## src/rtl/pipe_pkg.sv

```systemverilog
// Shared definitions for the pipeline stage register: state encoding, default widths
// and the control-bundle bit layout used by MEM/WB instances.
package pipe_pkg;

  typedef enum logic [1:0] {
    EMPTY = 2'd0,
    ONE   = 2'd1,
    TWO   = 2'd2
  } state_e;

  localparam int DEF_DATA_W    = 32;
  localparam int DEF_NUM_LANES = 5;
  localparam int DEF_CTRL_W    = 8;
  localparam int DEF_CNT_W     = 16;

  // MEM/WB control layout: four flags followed by the 5-bit destination register.
  localparam int CTRL_REGWRITE = 0;
  localparam int CTRL_MEMTOREG = 1;
  localparam int CTRL_JAL      = 2;
  localparam int CTRL_LUI      = 3;
  localparam int CTRL_RW_LSB   = 4;
  localparam int CTRL_RW_W     = 5;
  localparam int CTRL_W_MEMWB  = CTRL_RW_LSB + CTRL_RW_W;

endpackage

```

## src/rtl/pipe_entry_reg.sv

```systemverilog
// One held beat {valid, halt, ctrl, data}. Clear invalidates the entry and zeroes
// ctrl/halt but keeps data, so a squashed head still shows its last data lanes.
module pipe_entry_reg #(
  parameter int CTRL_W = 8,
  parameter int DBITS  = 160
) (
  input  logic              clk,
  input  logic              rst,
  input  logic              load,
  input  logic              clear,
  input  logic              in_halt,
  input  logic [CTRL_W-1:0] in_ctrl,
  input  logic [DBITS-1:0]  in_data,
  output logic              out_valid,
  output logic              out_halt,
  output logic [CTRL_W-1:0] out_ctrl,
  output logic [DBITS-1:0]  out_data
);

  logic              r_valid;
  logic              r_halt;
  logic [CTRL_W-1:0] r_ctrl;
  logic [DBITS-1:0]  r_data;

  // NOTE: state registers use non-blocking assignment so every flop samples pre-edge values.
  // NOTE: the data field is reset too, because out_data must read 0 straight after reset.
  always_ff @(posedge clk) begin
    if (rst) begin
      r_valid <= 1'b0;
      r_halt  <= 1'b0;
      r_ctrl  <= '0;
      r_data  <= '0;
    end else if (clear) begin
      r_valid <= 1'b0;
      r_halt  <= 1'b0;
      r_ctrl  <= '0;
    end else if (load) begin
      r_valid <= 1'b1;
      r_halt  <= in_halt;
      r_ctrl  <= in_ctrl;
      r_data  <= in_data;
    end
  end

  assign out_valid = r_valid;
  assign out_halt  = r_halt;
  assign out_ctrl  = r_ctrl;
  assign out_data  = r_data;

endmodule

```

## src/rtl/pipe_stage_skid.sv

```systemverilog
// Pipeline stage register with valid/ready flow control, a head + skid entry pair,
// flush-to-bubble, sticky halt and a saturating stall counter.
module pipe_stage_skid
  import pipe_pkg::*;
#(
  parameter int DATA_W    = DEF_DATA_W,
  parameter int NUM_LANES = DEF_NUM_LANES,
  parameter int CTRL_W    = DEF_CTRL_W,
  parameter int CNT_W     = DEF_CNT_W
) (
  input  logic                          clk,
  input  logic                          rst,
  input  logic                          flush,
  input  logic                          in_valid,
  output logic                          in_ready,
  input  logic [CTRL_W-1:0]             in_ctrl,
  input  logic [NUM_LANES*DATA_W-1:0]   in_data,
  input  logic                          in_halt,
  output logic                          out_valid,
  input  logic                          out_ready,
  output logic [CTRL_W-1:0]             out_ctrl,
  output logic [NUM_LANES*DATA_W-1:0]   out_data,
  output logic                          out_halt,
  output logic [1:0]                    occupancy,
  output logic [CNT_W-1:0]              stall_cnt
);

  localparam int DBITS = NUM_LANES * DATA_W;

  state_e            r_state;
  state_e            w_state_nxt;
  logic              r_in_ready;
  logic              r_halt_seen;
  logic              r_out_halt;
  logic [CNT_W-1:0]  r_stall_cnt;

  logic              w_accept;
  logic              w_pop;
  logic              w_halt_seen_nxt;
  logic              w_head_load;
  logic              w_head_clear;
  logic              w_head_from_skid;
  logic              w_skid_load;
  logic              w_skid_clear;

  logic              w_head_valid;
  logic              w_head_halt;
  logic [CTRL_W-1:0] w_head_ctrl;
  logic [DBITS-1:0]  w_head_data;
  logic              w_skid_valid;
  logic              w_skid_halt;
  logic [CTRL_W-1:0] w_skid_ctrl;
  logic [DBITS-1:0]  w_skid_data;

  logic              w_head_in_halt;
  logic [CTRL_W-1:0] w_head_in_ctrl;
  logic [DBITS-1:0]  w_head_in_data;

  assign w_accept        = in_valid & r_in_ready;
  assign w_pop           = w_head_valid & out_ready;
  assign w_halt_seen_nxt = r_halt_seen | (w_accept & in_halt);

  // NOTE: every signal driven here gets a default first, so no path can infer a latch.
  always_comb begin
    w_state_nxt      = r_state;
    w_head_load      = 1'b0;
    w_head_clear     = 1'b0;
    w_head_from_skid = 1'b0;
    w_skid_load      = 1'b0;
    w_skid_clear     = 1'b0;
    if (flush) begin
      w_head_clear = 1'b1;
      w_skid_clear = 1'b1;
      w_state_nxt  = EMPTY;
    end else begin
      unique case (r_state)
        EMPTY: begin
          if (w_accept) begin
            w_head_load = 1'b1;
            w_state_nxt = ONE;
          end
        end
        ONE: begin
          if (w_accept && !w_pop) begin
            w_skid_load = 1'b1;
            w_state_nxt = TWO;
          end else if (w_accept && w_pop) begin
            w_head_load = 1'b1;
          end else if (w_pop) begin
            w_head_clear = 1'b1;
            w_state_nxt  = EMPTY;
          end
        end
        TWO: begin
          if (w_pop && w_skid_valid) begin
            w_head_load      = 1'b1;
            w_head_from_skid = 1'b1;
            w_skid_clear     = 1'b1;
            w_state_nxt      = ONE;
          end
        end
        default: begin
          w_head_clear = 1'b1;
          w_skid_clear = 1'b1;
          w_state_nxt  = EMPTY;
        end
      endcase
    end
  end

  assign w_head_in_halt = w_head_from_skid ? w_skid_halt : in_halt;
  assign w_head_in_ctrl = w_head_from_skid ? w_skid_ctrl : in_ctrl;
  assign w_head_in_data = w_head_from_skid ? w_skid_data : in_data;

  pipe_entry_reg #(.CTRL_W(CTRL_W), .DBITS(DBITS)) u_head (
    .clk      (clk),
    .rst      (rst),
    .load     (w_head_load),
    .clear    (w_head_clear),
    .in_halt  (w_head_in_halt),
    .in_ctrl  (w_head_in_ctrl),
    .in_data  (w_head_in_data),
    .out_valid(w_head_valid),
    .out_halt (w_head_halt),
    .out_ctrl (w_head_ctrl),
    .out_data (w_head_data)
  );

  pipe_entry_reg #(.CTRL_W(CTRL_W), .DBITS(DBITS)) u_skid (
    .clk      (clk),
    .rst      (rst),
    .load     (w_skid_load),
    .clear    (w_skid_clear),
    .in_halt  (in_halt),
    .in_ctrl  (in_ctrl),
    .in_data  (in_data),
    .out_valid(w_skid_valid),
    .out_halt (w_skid_halt),
    .out_ctrl (w_skid_ctrl),
    .out_data (w_skid_data)
  );

  // in_ready is a flop that comes out of reset already set: the stage is empty and unhalted.
  always_ff @(posedge clk) begin
    if (rst) begin
      r_state     <= EMPTY;
      r_in_ready  <= 1'b1;
      r_halt_seen <= 1'b0;
      r_out_halt  <= 1'b0;
      r_stall_cnt <= '0;
    end else begin
      r_state     <= w_state_nxt;
      r_in_ready  <= (w_state_nxt != TWO) && !w_halt_seen_nxt;
      r_halt_seen <= w_halt_seen_nxt;
      r_out_halt  <= r_out_halt | (w_head_valid & w_head_halt);
      if (w_head_valid && !out_ready && (r_stall_cnt != {CNT_W{1'b1}}))
        r_stall_cnt <= r_stall_cnt + 1'b1;
    end
  end

  assign in_ready  = r_in_ready;
  assign out_valid = w_head_valid;
  assign out_ctrl  = w_head_ctrl;
  assign out_data  = w_head_data;
  assign out_halt  = r_out_halt | (w_head_valid & w_head_halt);
  assign occupancy = r_state;
  assign stall_cnt = r_stall_cnt;

endmodule

```

## config.mk

```make
export PLATFORM = ihp-sg13g2
export DESIGN_NAME = pipe_stage_skid
export DESIGN_NICKNAME = d
export VERILOG_FILES = /design/src/rtl/pipe_pkg.sv /design/src/rtl/pipe_entry_reg.sv /design/src/rtl/pipe_stage_skid.sv
export SDC_FILE = /design/constraint.sdc
export NUM_CORES = 1
export LEC_CHECK = 0
export ABC_AREA = 1
export BUFFER_PORTS_ARGS = -buffer_cell sg13g2_buf_2
export CAP_MARGIN = 20
export CORE_AREA = 18 18 287 290
export DETAILED_ROUTE_END_ITERATION = 16
export DIE_AREA = 0 0 305 308
export PLACE_DENSITY = 0.79
export SETUP_SLACK_MARGIN = 0.2
export SYNTH_ARGS = -nofsm -noshare
export SYNTH_HDL_FRONTEND = slang
export SYNTH_HIERARCHICAL = 1
export SYNTH_SLANG_ARGS = --single-unit
```

## constraint.sdc

```tcl
create_clock -name clk -period 1.79 [get_ports clk]
set_clock_uncertainty 0.1 [all_clocks]
set_input_delay 0.179 -clock clk [delete_from_list [all_inputs] [get_ports clk]]
set_output_delay 0.179 -clock clk [all_outputs]
set_load 0.005 [all_outputs]
```

Word-level counts from Yosys, hierarchy flattened
Index checks and enable logic that the tools add are counted.
- add/sub/neg operators: 1
- bitwise operators: 8
- eq/ne operators: 4
- reductions and logical operators: 16
- mux-type cells: 28
- operators by type and width (cell ; number):
    160-bit two-way mux ; 1
    16-bit by 1-bit adder with 16-bit output, second input constant ; 1
    1-bit two-way mux ; 16
    16-bit != test, second input constant ; 1
    2-bit two-way mux ; 6
    8-bit two-way mux ; 1
    2-bit OR reduction ; 4
    1-bit logical AND ; 6
    2-bit case mux with 3 select lines ; 1
    1-bit bitwise AND ; 4
    1-bit case mux with 2 select lines ; 2
    2-bit AND reduction ; 2
    1-bit zero test ; 3
    1-bit case mux with 3 select lines ; 1
    2-bit by 1-bit == test with 1-bit output, second input constant ; 1
    2-bit == test, second input constant ; 1
    2-bit zero test ; 1
    2-bit != test, second input constant ; 1
    1-bit NOT ; 2
    1-bit OR ; 2
- input bits: 174
- word-level logic and storage cells: 70
- bits in registers: 361

Depth between registers and ports, before layout
Gate-level depths: netlist of the first run.
- depth after elaboration: 8
- gate-level depth with buffers: 14
- gate-level depth less buffers: 10

By module
Netlist of the first run, hierarchy kept.
- modules (own cells, without submodules) (module ; area an instance (µm²) ; cells each ; instances ; sequential area each (µm²)):
    pipe_entry_reg ; 16948.3 ; 1062 ; 2 ; 8328.1
    pipe_stage_skid ; 5430.5 ; 349 ; 1 ; 1028.8

Least setup slack after synthesis of the first run
No wires, ideal clock.
- path kind: register to register
- start point: register u_head.r_valid (netlist: u_head/out_valid)
- end point: register u_head.r_data[100] (netlist: u_head/out_data[100])
- clock period less this slack: 1.480 ns
- data arrival time: 1.262 ns
- cell stages (with the launch flop): 15
- slack: 0.310 ns
- cells stage by stage: dfrbpq_1 -> nand2_1 -> nor2_1 -> inv_1 -> nor3_1 -> nor2_1 -> a21oi_1 -> buf_8 -> nand2_2 -> buf_8 -> buf_16 -> buf_16 -> nand2_2 -> nand2_2 -> nor2b_2
- elaborated cells on any way between the ends: 20
- those cells by class: mux (13); bitwise (2); reduce/logical (5)
- RTL lines (what ; line ; RTL):
    from (decl) ; pipe_entry_reg.sv:20 ; logic r_valid;
    from (signal assigned) ; pipe_entry_reg.sv:29 ; r_valid <= 1'b0;
    from (signal assigned) ; pipe_entry_reg.sv:34 ; r_valid <= 1'b0;
    from (signal assigned) ; pipe_entry_reg.sv:38 ; r_valid <= 1'b1;
    1-bit bitwise AND (*) ; pipe_stage_skid.sv:60 ; assign w_pop = w_head_valid & out_ready;
    1-bit logical AND or 1-bit zero test (tied branches) ; pipe_stage_skid.sv:87, pipe_stage_skid.sv:84 ;
    1-bit two-way mux or 1-bit logical AND (tied branches) ; pipe_stage_skid.sv:87, pipe_stage_skid.sv:84 ;
    1-bit two-way mux ; pipe_stage_skid.sv:84 ; if (w_accept && !w_pop) begin
    1-bit case mux with 3 select lines (*) ; pipe_stage_skid.sv:76 ; unique case (r_state)
    1-bit two-way mux (*) ; pipe_stage_skid.sv:71 ; if (flush) begin
    net w_head_load ; pipe_stage_skid.sv:40 ; logic w_head_load;
    2-bit AND reduction (no source line) (*) ; n/a ;
    to (signal assigned) ; pipe_entry_reg.sv:41 ; r_data <= in_data;
    to (decl) ; pipe_entry_reg.sv:23 ; logic [DBITS-1:0] r_data;
The timed path passes the listed nets; every way through them passes the cells marked *.
A chain may end at the register's enable or synchronous reset.

Worst setup path in the final report of the first run
- start point: register u_head.r_valid (netlist: u_head/out_valid)
- end point: register u_head.r_data[33] (netlist: u_head/out_data[33])
The elaborated chain is that of the path after synthesis.

==> results of run 1 <==
cell usage in the layout (no fill, tap or decap), drive strengths merged:
| cell type | instances |
|---|---|
| nand2 | 708 |
| and2 | 2 |
| nor4 | 1 |
| dlygate4sd3 | 172 |
| nor3 | 9 |
| a21oi | 37 |
| buf | 695 |
| xnor2 | 3 |
| inv | 354 |
| o21ai | 2 |
| xor2 | 1 |
| nor2 | 21 |
| mux2 | 169 |
| dfrbpq | 361 |
| nor2b | 331 |
| nand2b | 322 |
| tiehi | 361 |
| nand4 | 2 |
| nand3 | 13 |
worst min-delay path by stage:
stage | start | end | slack [ps]
final | flush | occupancy[1] | 80
after global routing | flush | occupancy[1] | 60
after CTS | flush | occupancy[1] | 40
after detailed placement | r_halt_seen | r_halt_seen | 180
after global placement | r_halt_seen | r_halt_seen | 170
after floorplan | flush | occupancy[0] | 140
worst min-delay path, cell delays in order:
cell     delay [ps]
buf_2            90
nor3_2           60
a21oi_1          90
nor2_1           50
per-stage QoR:
| stage | hold slack (ps) | worst slack [ps] | power [W] | utilization (%) | std cells |
|---|---|---|---|---|---|
| CTS | 43.6 | 197 | 0.0198 | 70.1 | 3536 |
| global route | 58.5 | 113 | 0.0203 | 71.2 | 3564 |
| detailed placement | 184 | 2.33 | 0.0128 | 62.7 | 3302 |
| global placement | 173 | 92.1 | 0.0128 | 62.7 | 3299 |
| finish | 82.2 | 212 | 0.0199 | 71.2 | 3564 |
| floorplan | 138 | 310 | 0.0123 | - | 2831 |
where the power goes:
| part | switching, W | internal (W) |
|---|---|---|
| Clock | 0.00244 | 0.00433 |
| Sequential | 0.0000892 | 0.0112 |
| Combinational | 0.000812 | 0.000957 |
| Total | 0.00334 | 0.0165 |
state kept, by name, summed over array words and instances (netlist names):
| name | cells |
|---|---|
| u_skid/out_valid | 1 |
| u_head/out_ctrl | 8 |
| u_head/out_data | 160 |
| u_skid/out_halt | 1 |
| u_skid/out_data | 160 |
| in_ready | 1 |
| r_halt_seen | 1 |
| occupancy | 2 |
| r_out_halt | 1 |
| u_skid/out_ctrl | 8 |
| u_head/out_valid | 1 |
| u_head/out_halt | 1 |
| stall_cnt | 16 |
cell type report:
cell class                 count  area [um^2]
fill                        3174        20800
sequential                   361        17700
multi-input combinational   1621        17300
timing repair buffer         809         9270
tie                          361         2620
clock buffer                  58         2430
inverter                     353         1940
clock inverter                 1         5.44
cells by family after synthesis:
| logic type | count (synthesis) |
|---|---|
| flip-flops | 361 |
| XOR/XNOR | 4 |
| buffers and inverters | 488 |
| AO/OA/AOI/OAI | 39 |
| multiplexers | 169 |
| other | 3 |
| AND/OR/NAND/NOR | 1409 |
layer usage:
metal	up-vias	wire length [um]	global-route usage, %
Metal1	9417	-	-
Metal2	7909	46700	29.2
Metal3	344	34900	17.3
Metal4	2	2740	0.610
Metal5	-	2	0
timing repair:
| item | CTS | global route |
|---|---|---|
| gates resized for setup | 16 | 85 |
| pin swaps | 0 | 8 |
| setup endpoints to repair | 231 | 311 |
| hold buffers | 172 | 0 |
| hold endpoints to repair | 176 | 0 |
| setup buffers | 3 | 28 |
==> impl_metrics.csv, run 1 <==
group,metric,value,unit
critical_path,crit_start,"u_head/out_valid",
synth,synth-seq-cells,361,
synth,synth_area_leaders,"dfrbpq_1 45%, nand2_2 11%, mux2_1 7.8%",
synth,yosys.area_share.simple,34.8,%
cells_and_area,final_nets,3736,
die,die_w,305,um
grt,grt_pass1_vias,18400,
place,routabilityCongestion,0.556,
sta,worst_slew_pin_slew,272,ps
die,core_area,0.0720,mm^2
critical_path,crit_required,1890,ps
die,n_tap_cell,0,
cells_and_area,syn_to_final_growth,30.3,%
routing,drt_iter0_drc,927,
critical_path,cp-end-kind,"register",
die,initial_utilization,54.6,%
sta,hold_violations,0,
grt,grt_usage,11.4,%
routing,via_count,17700,
routing,wire_per_inst,23.7,um
die,dieArea,0.0939,mm^2
critical_path,critPathCapture,"u_head/out_data[33]",
sta,fin_tns_setup,0,ps
critical_path,path_cells,"nand2_2 > nor2_2 > inv_2 > nor3_2 > nor2_2 > a21oi_2 > buf_2 > nand2_2 > buf_8 > buf_8 > buf_4 > nand2_1 > nand2_1 > nor2b_1",
synth,synthMuxAreaShare,7.80,%
pwr,leakage,1760,nW
die,rows,71,
synth,synth_comb_area_leader,"simple AND/OR/NAND/NOR gates",
critical_path,crit_family,"simple AND/OR/NAND/NOR gates",
sta,maxSlewViolCount,0,
pwr,power_density,388,mW/mm^2
sta,fin_crit_sh,88.2,%
synth,synth.most_common_cell,"nand2_2",
synth,yosys.area.top_type,"dfrbpq_1",
cells_and_area,final_area,0.0512,mm^2
sta,max_freq,634,MHz
clock_network,htree_levels,3,
synth,ys_seq_area_share,45.0,%
critical_path,reg2reg_depth,14,
synth,netlist_instances,2473,
synth,yosys_warnings,5,
critical_path,arrival,1680,ps
critical_path,cp.depth,14,
clock_network,clock_tree.buffer_depth,3,
synth,synth_common_cells,"405 x nand2_2, 361 x dfrbpq_1, 348 x inv_1, 322 x nand2b_1, 303 x nand2_1",
die,die_h,308,um
die,ioPinCount,363,
routing,wl,84.3,mm
clock_network,clkLatencyLatePin,340,ps
critical_path,crit_path_top_delay_cell,"dfrbpq_1",
outcome,status,"completed",
critical_path,path_class,"reg -> reg",
clock_network,cts_tree,"done",
critical_path,reg2reg_to,"u_head/out_data[33]",
synth,synth-compound-area-share,0.913,%
routing,ant_nets,0,
sta,setup_violations,0,
clock_network,cts_root_buf,"buf_8",
critical_path,cp_max_fo,8,
sta,rsz0062_at_grt,"yes",
synth,syn-mean-instance-area,15.9,um^2
sta,slew_headroom,89.1,%
clock_network,cts_buffers,55,
clock_network,tritoncts_num_sinks,361,
worst_hold_path,min_path_type,"in -> reg",
flow_run,maxCapViolations,0,
synth,synth_top_area_share,45.0,%
synth,synth-xor-area-share,0.148,%
critical_path,crit_buf_inv,5,
pwr,vdd_drop_max,0.0116,V
routing,drc,0,
place,place_area,0.0452,mm^2
critical_path,regToRegSetupSlack,210,ps
routing,via_per_inst,4.96,
grt,antenna_found_initial,0,
cells_and_area,insertedDiodeCount,0,
place,hpwl,62.3,mm
sta,drv_fanout,0,
critical_path,worstSetupStartpointType,"register",
grt,grt_max_degree,9,
worst_hold_path,holdPathStages,4,
clock_network,clkSlewWorstSetupHoldPaths,30,ps
routing,dr.pass1.iters,5,
cells_and_area,drive_gt1_share,33.4,%
critical_path,r2r-start,"u_head/out_valid",
grt,grt_pass1_wl,127,mm
place,io_buffer_count,362,
synth,synth_flop_cell,"dfrbpq_1",
synth,synth_cell_types,29,
critical_path,worst_path_largest_cell_delay,190,ps
synth,syn_area,0.0393,mm^2
grt,overflow,0,
sta,fin_crit,1580,ps
(Power assumes the default switching activity.)
==> run 2, diff against run 1 <==
--- a/config.mk
+++ b/config.mk
@@ -9,6 +9,7 @@
 export BUFFER_PORTS_ARGS = -buffer_cell sg13g2_buf_2
 export CAP_MARGIN = 20
 export CORE_AREA = 18 18 287 290
+export CTS_BUF_LIST = sg13g2_buf_2 sg13g2_buf_4 sg13g2_buf_8
 export DETAILED_ROUTE_END_ITERATION = 16
 export DIE_AREA = 0 0 305 308
 export PLACE_DENSITY = 0.79
==> impl_metrics.csv, run 2 (synthesis gave the netlist of run 1 again) <==
group,metric,value,unit
sta,fin_tns_setup,0,ps
die,ioPinCount,363,
critical_path,crit_path_top_delay_cell,"dfrbpq_1",
routing,wl,82.3,mm
clock_network,cts_buffers,55,
place,hpwl,62.3,mm
die,rows,71,
routing,via_count,17500,
clock_network,tritoncts_num_sinks,361,
sta,worst_slew_pin_slew,281,ps
grt,use_metal4,0.133,%
die,die_h,308,um
critical_path,arrival,1660,ps
cells_and_area,nFillCells,3300,
critical_path,worstSetupStartpointType,"register",
cells_and_area,final_cell_mix,"420 x buf_2, 412 x nand2_2, 361 x tiehi, 357 x dfrbpq_1, 346 x inv_1",
die,core_area,0.0720,mm^2
routing,via_per_inst,4.93,
die,initial_utilization,54.6,%
cells_and_area,final_nets,3726,
place,io_buffer_count,362,
grt,grt_usage,11.0,%
critical_path,r2r-start,"u_head/out_valid",
critical_path,cp_max_fo,8,
pwr,p_int,0.0145,W
critical_path,path_class,"reg -> reg",
routing,drc,0,
cells_and_area,final_common_cell,"buf_2",
pwr,clkPwrFrac,25.4,%
sta,setup_violations,0,
pwr,vdd_drop_max,0.0127,V
grt,overflow,0,
routing,wire_per_inst,23.2,um
flow_run,maxCapViolations,0,
die,dieArea,0.0939,mm^2
grt,metal2_usage,27.7,%
sta,hold_violations,0,
place,routabilityCongestion,0.556,
grt,grt.busiest_layer,"Metal2",
pwr,leakage,1800,nW
clock_network,clkSlewWorstSetupHoldPaths,30,ps
clock_network,htree_levels,3,
cells_and_area,multi_input_area,0.0173,mm^2
critical_path,crit_start,"u_head/out_valid",
critical_path,worst_path_largest_cell_delay,190,ps
worst_hold_path,min_from,"in_data[96]",
grt,grt_max_degree,9,
clock_network,clkLatencyLatePin,320,ps
critical_path,crit_required,1870,ps
cells_and_area,insertedDiodeCount,0,
sta,drv_fanout,0,
sta,max_freq,634,MHz
clock_network,cts_root_buf,"buf_8",
pwr,p_sw,0.00296,W
critical_path,cpMostUsedCell,"nand2_2",
clock_network,cts_tree,"done",
worst_hold_path,min_path_type,"in -> reg",
outcome,status,"completed",
routing,ant_nets,0,
pwr,power_density,350,mW/mm^2
grt,grt_pass1_vias,18100,
cells_and_area,drive_gt1_share,33.5,%
die,die_w,305,um
routing,drt_iter0_drc,805,
pwr,seqPwrFrac,64.6,%
grt,antenna_found_initial,0,
clock_network,clock_tree.buffer_depth,3,
sta,maxSlewViolCount,0,
sta,slew_headroom,88.8,%
grt,grt_pass1_wl,123,mm
pwr,switching_share,17.0,%
sta,fin_crit,1580,ps
cells_and_area,seqCellArea,0.0177,mm^2
critical_path,cp-end-kind,"register",
pwr,p_comb_share,10.0,%
critical_path,crit_family,"simple AND/OR/NAND/NOR gates",
critical_path,path_cells,"nand2_2 > nor2_2 > inv_2 > nor3_2 > nor2_2 > a21oi_2 > buf_2 > nand2_2 > buf_4 > buf_8 > buf_8 > nand2_2 > nand2_2 > nor2b_2",
critical_path,crit_buf_inv,5,
routing,dr.pass1.iters,5,
pwr,power.total,0.0175,W
sta,fin_crit_sh,88.2,%
grt,use_metal3,17.3,%
cells_and_area,syn_to_final_growth,27.1,%
sta,rsz0062_at_grt,"yes",
cells_and_area,instances_no_fill,3554,
die,n_tap_cell,0,
place,placed_cells,3302,
-- run 2: cell types whose count changed in the layout (fill, tap and decap cells not counted), sizes merged --
cell | previous run | this run
dlygate4sd3 | 172 | 158
buf | 695 | 698
inv | 354 | 355
-- run 2: worst paths after layout --
| kind | to | slack, ps | depth (start not counted) |
|---|---|---|---|
| worst min-delay path | u_skid/out_data[96] | 30 | 3 |
| worst max register to register | u_head/out_data[81] | 210 | 14 |
| worst min register to register | r_halt_seen | 190 | 2 |
| worst max-delay path | u_head/out_data[81] | 210 | 14 |
-- run 2: what timing repair did --
item,CTS,global route
endpoints found under the setup margin,230,271
hold buffers,145,13
hold endpoints to repair,149,13
gates resized for setup,16,83
setup buffers,3,32
pin swaps,0,10
gates cloned,0,0
-- run 2: metal layers --
layer	wire [um]	up-vias	part of all wire, %
Metal1	-	9374	-
Metal2	45600	7797	55
Metal3	34800	345	42
Metal4	1960	2	2.4
Metal5	26	-	0.032
-- run 2: power by group through the flow --
stage	Combinational (W)	Sequential [W]	Clock (W)
final	0.00174	0.0113	0.00444
after global routing	0.00189	0.0113	0.00477
after CTS	0.00163	0.0113	0.00447
after detailed placement	0.00142	0.0114	0
after global placement	0.00140	0.0114	0
after floorplan	0.000954	0.0114	0
-- run 2: per-stage QoR --
step | hold WS (ps) | util [%] | area, um^2 | setup WS (ps)
finish | 28.8 | 69.4 | 50000 | 212
global route | 0.0460 | 69.4 | 50000 | 96.0
CTS | 0.148 | 68.0 | 49000 | 202
detailed placement | 184 | 62.7 | 45200 | 2.33
global placement | 173 | 62.7 | 45100 | 92.1
floorplan | 138 | - | 41900 | 310
-- run 2: area by class of cell --
cell class,instances,share of cell area (%)
Tie cell,361,5.24
Multi-Input combinational cell,1621,34.5
Timing Repair Buffer,799,18.2
Sequential cell,361,35.4
Inverter,353,3.89
Clock inverter,2,0.0472
Clock buffer,57,2.69
-- run 2: worst reg2reg max path, stage delays in order (launching register included) --
cell and delay [ps]:
dfrbpq_1 190, nand2_2 70, nor2_2 90, inv_2 60
nor3_2 130, nor2_2 60, a21oi_2 100, buf_2 110
nand2_2 70, buf_4 110, buf_8 100, buf_8 100
nand2_2 40, nand2_2 60, nor2b_2 70
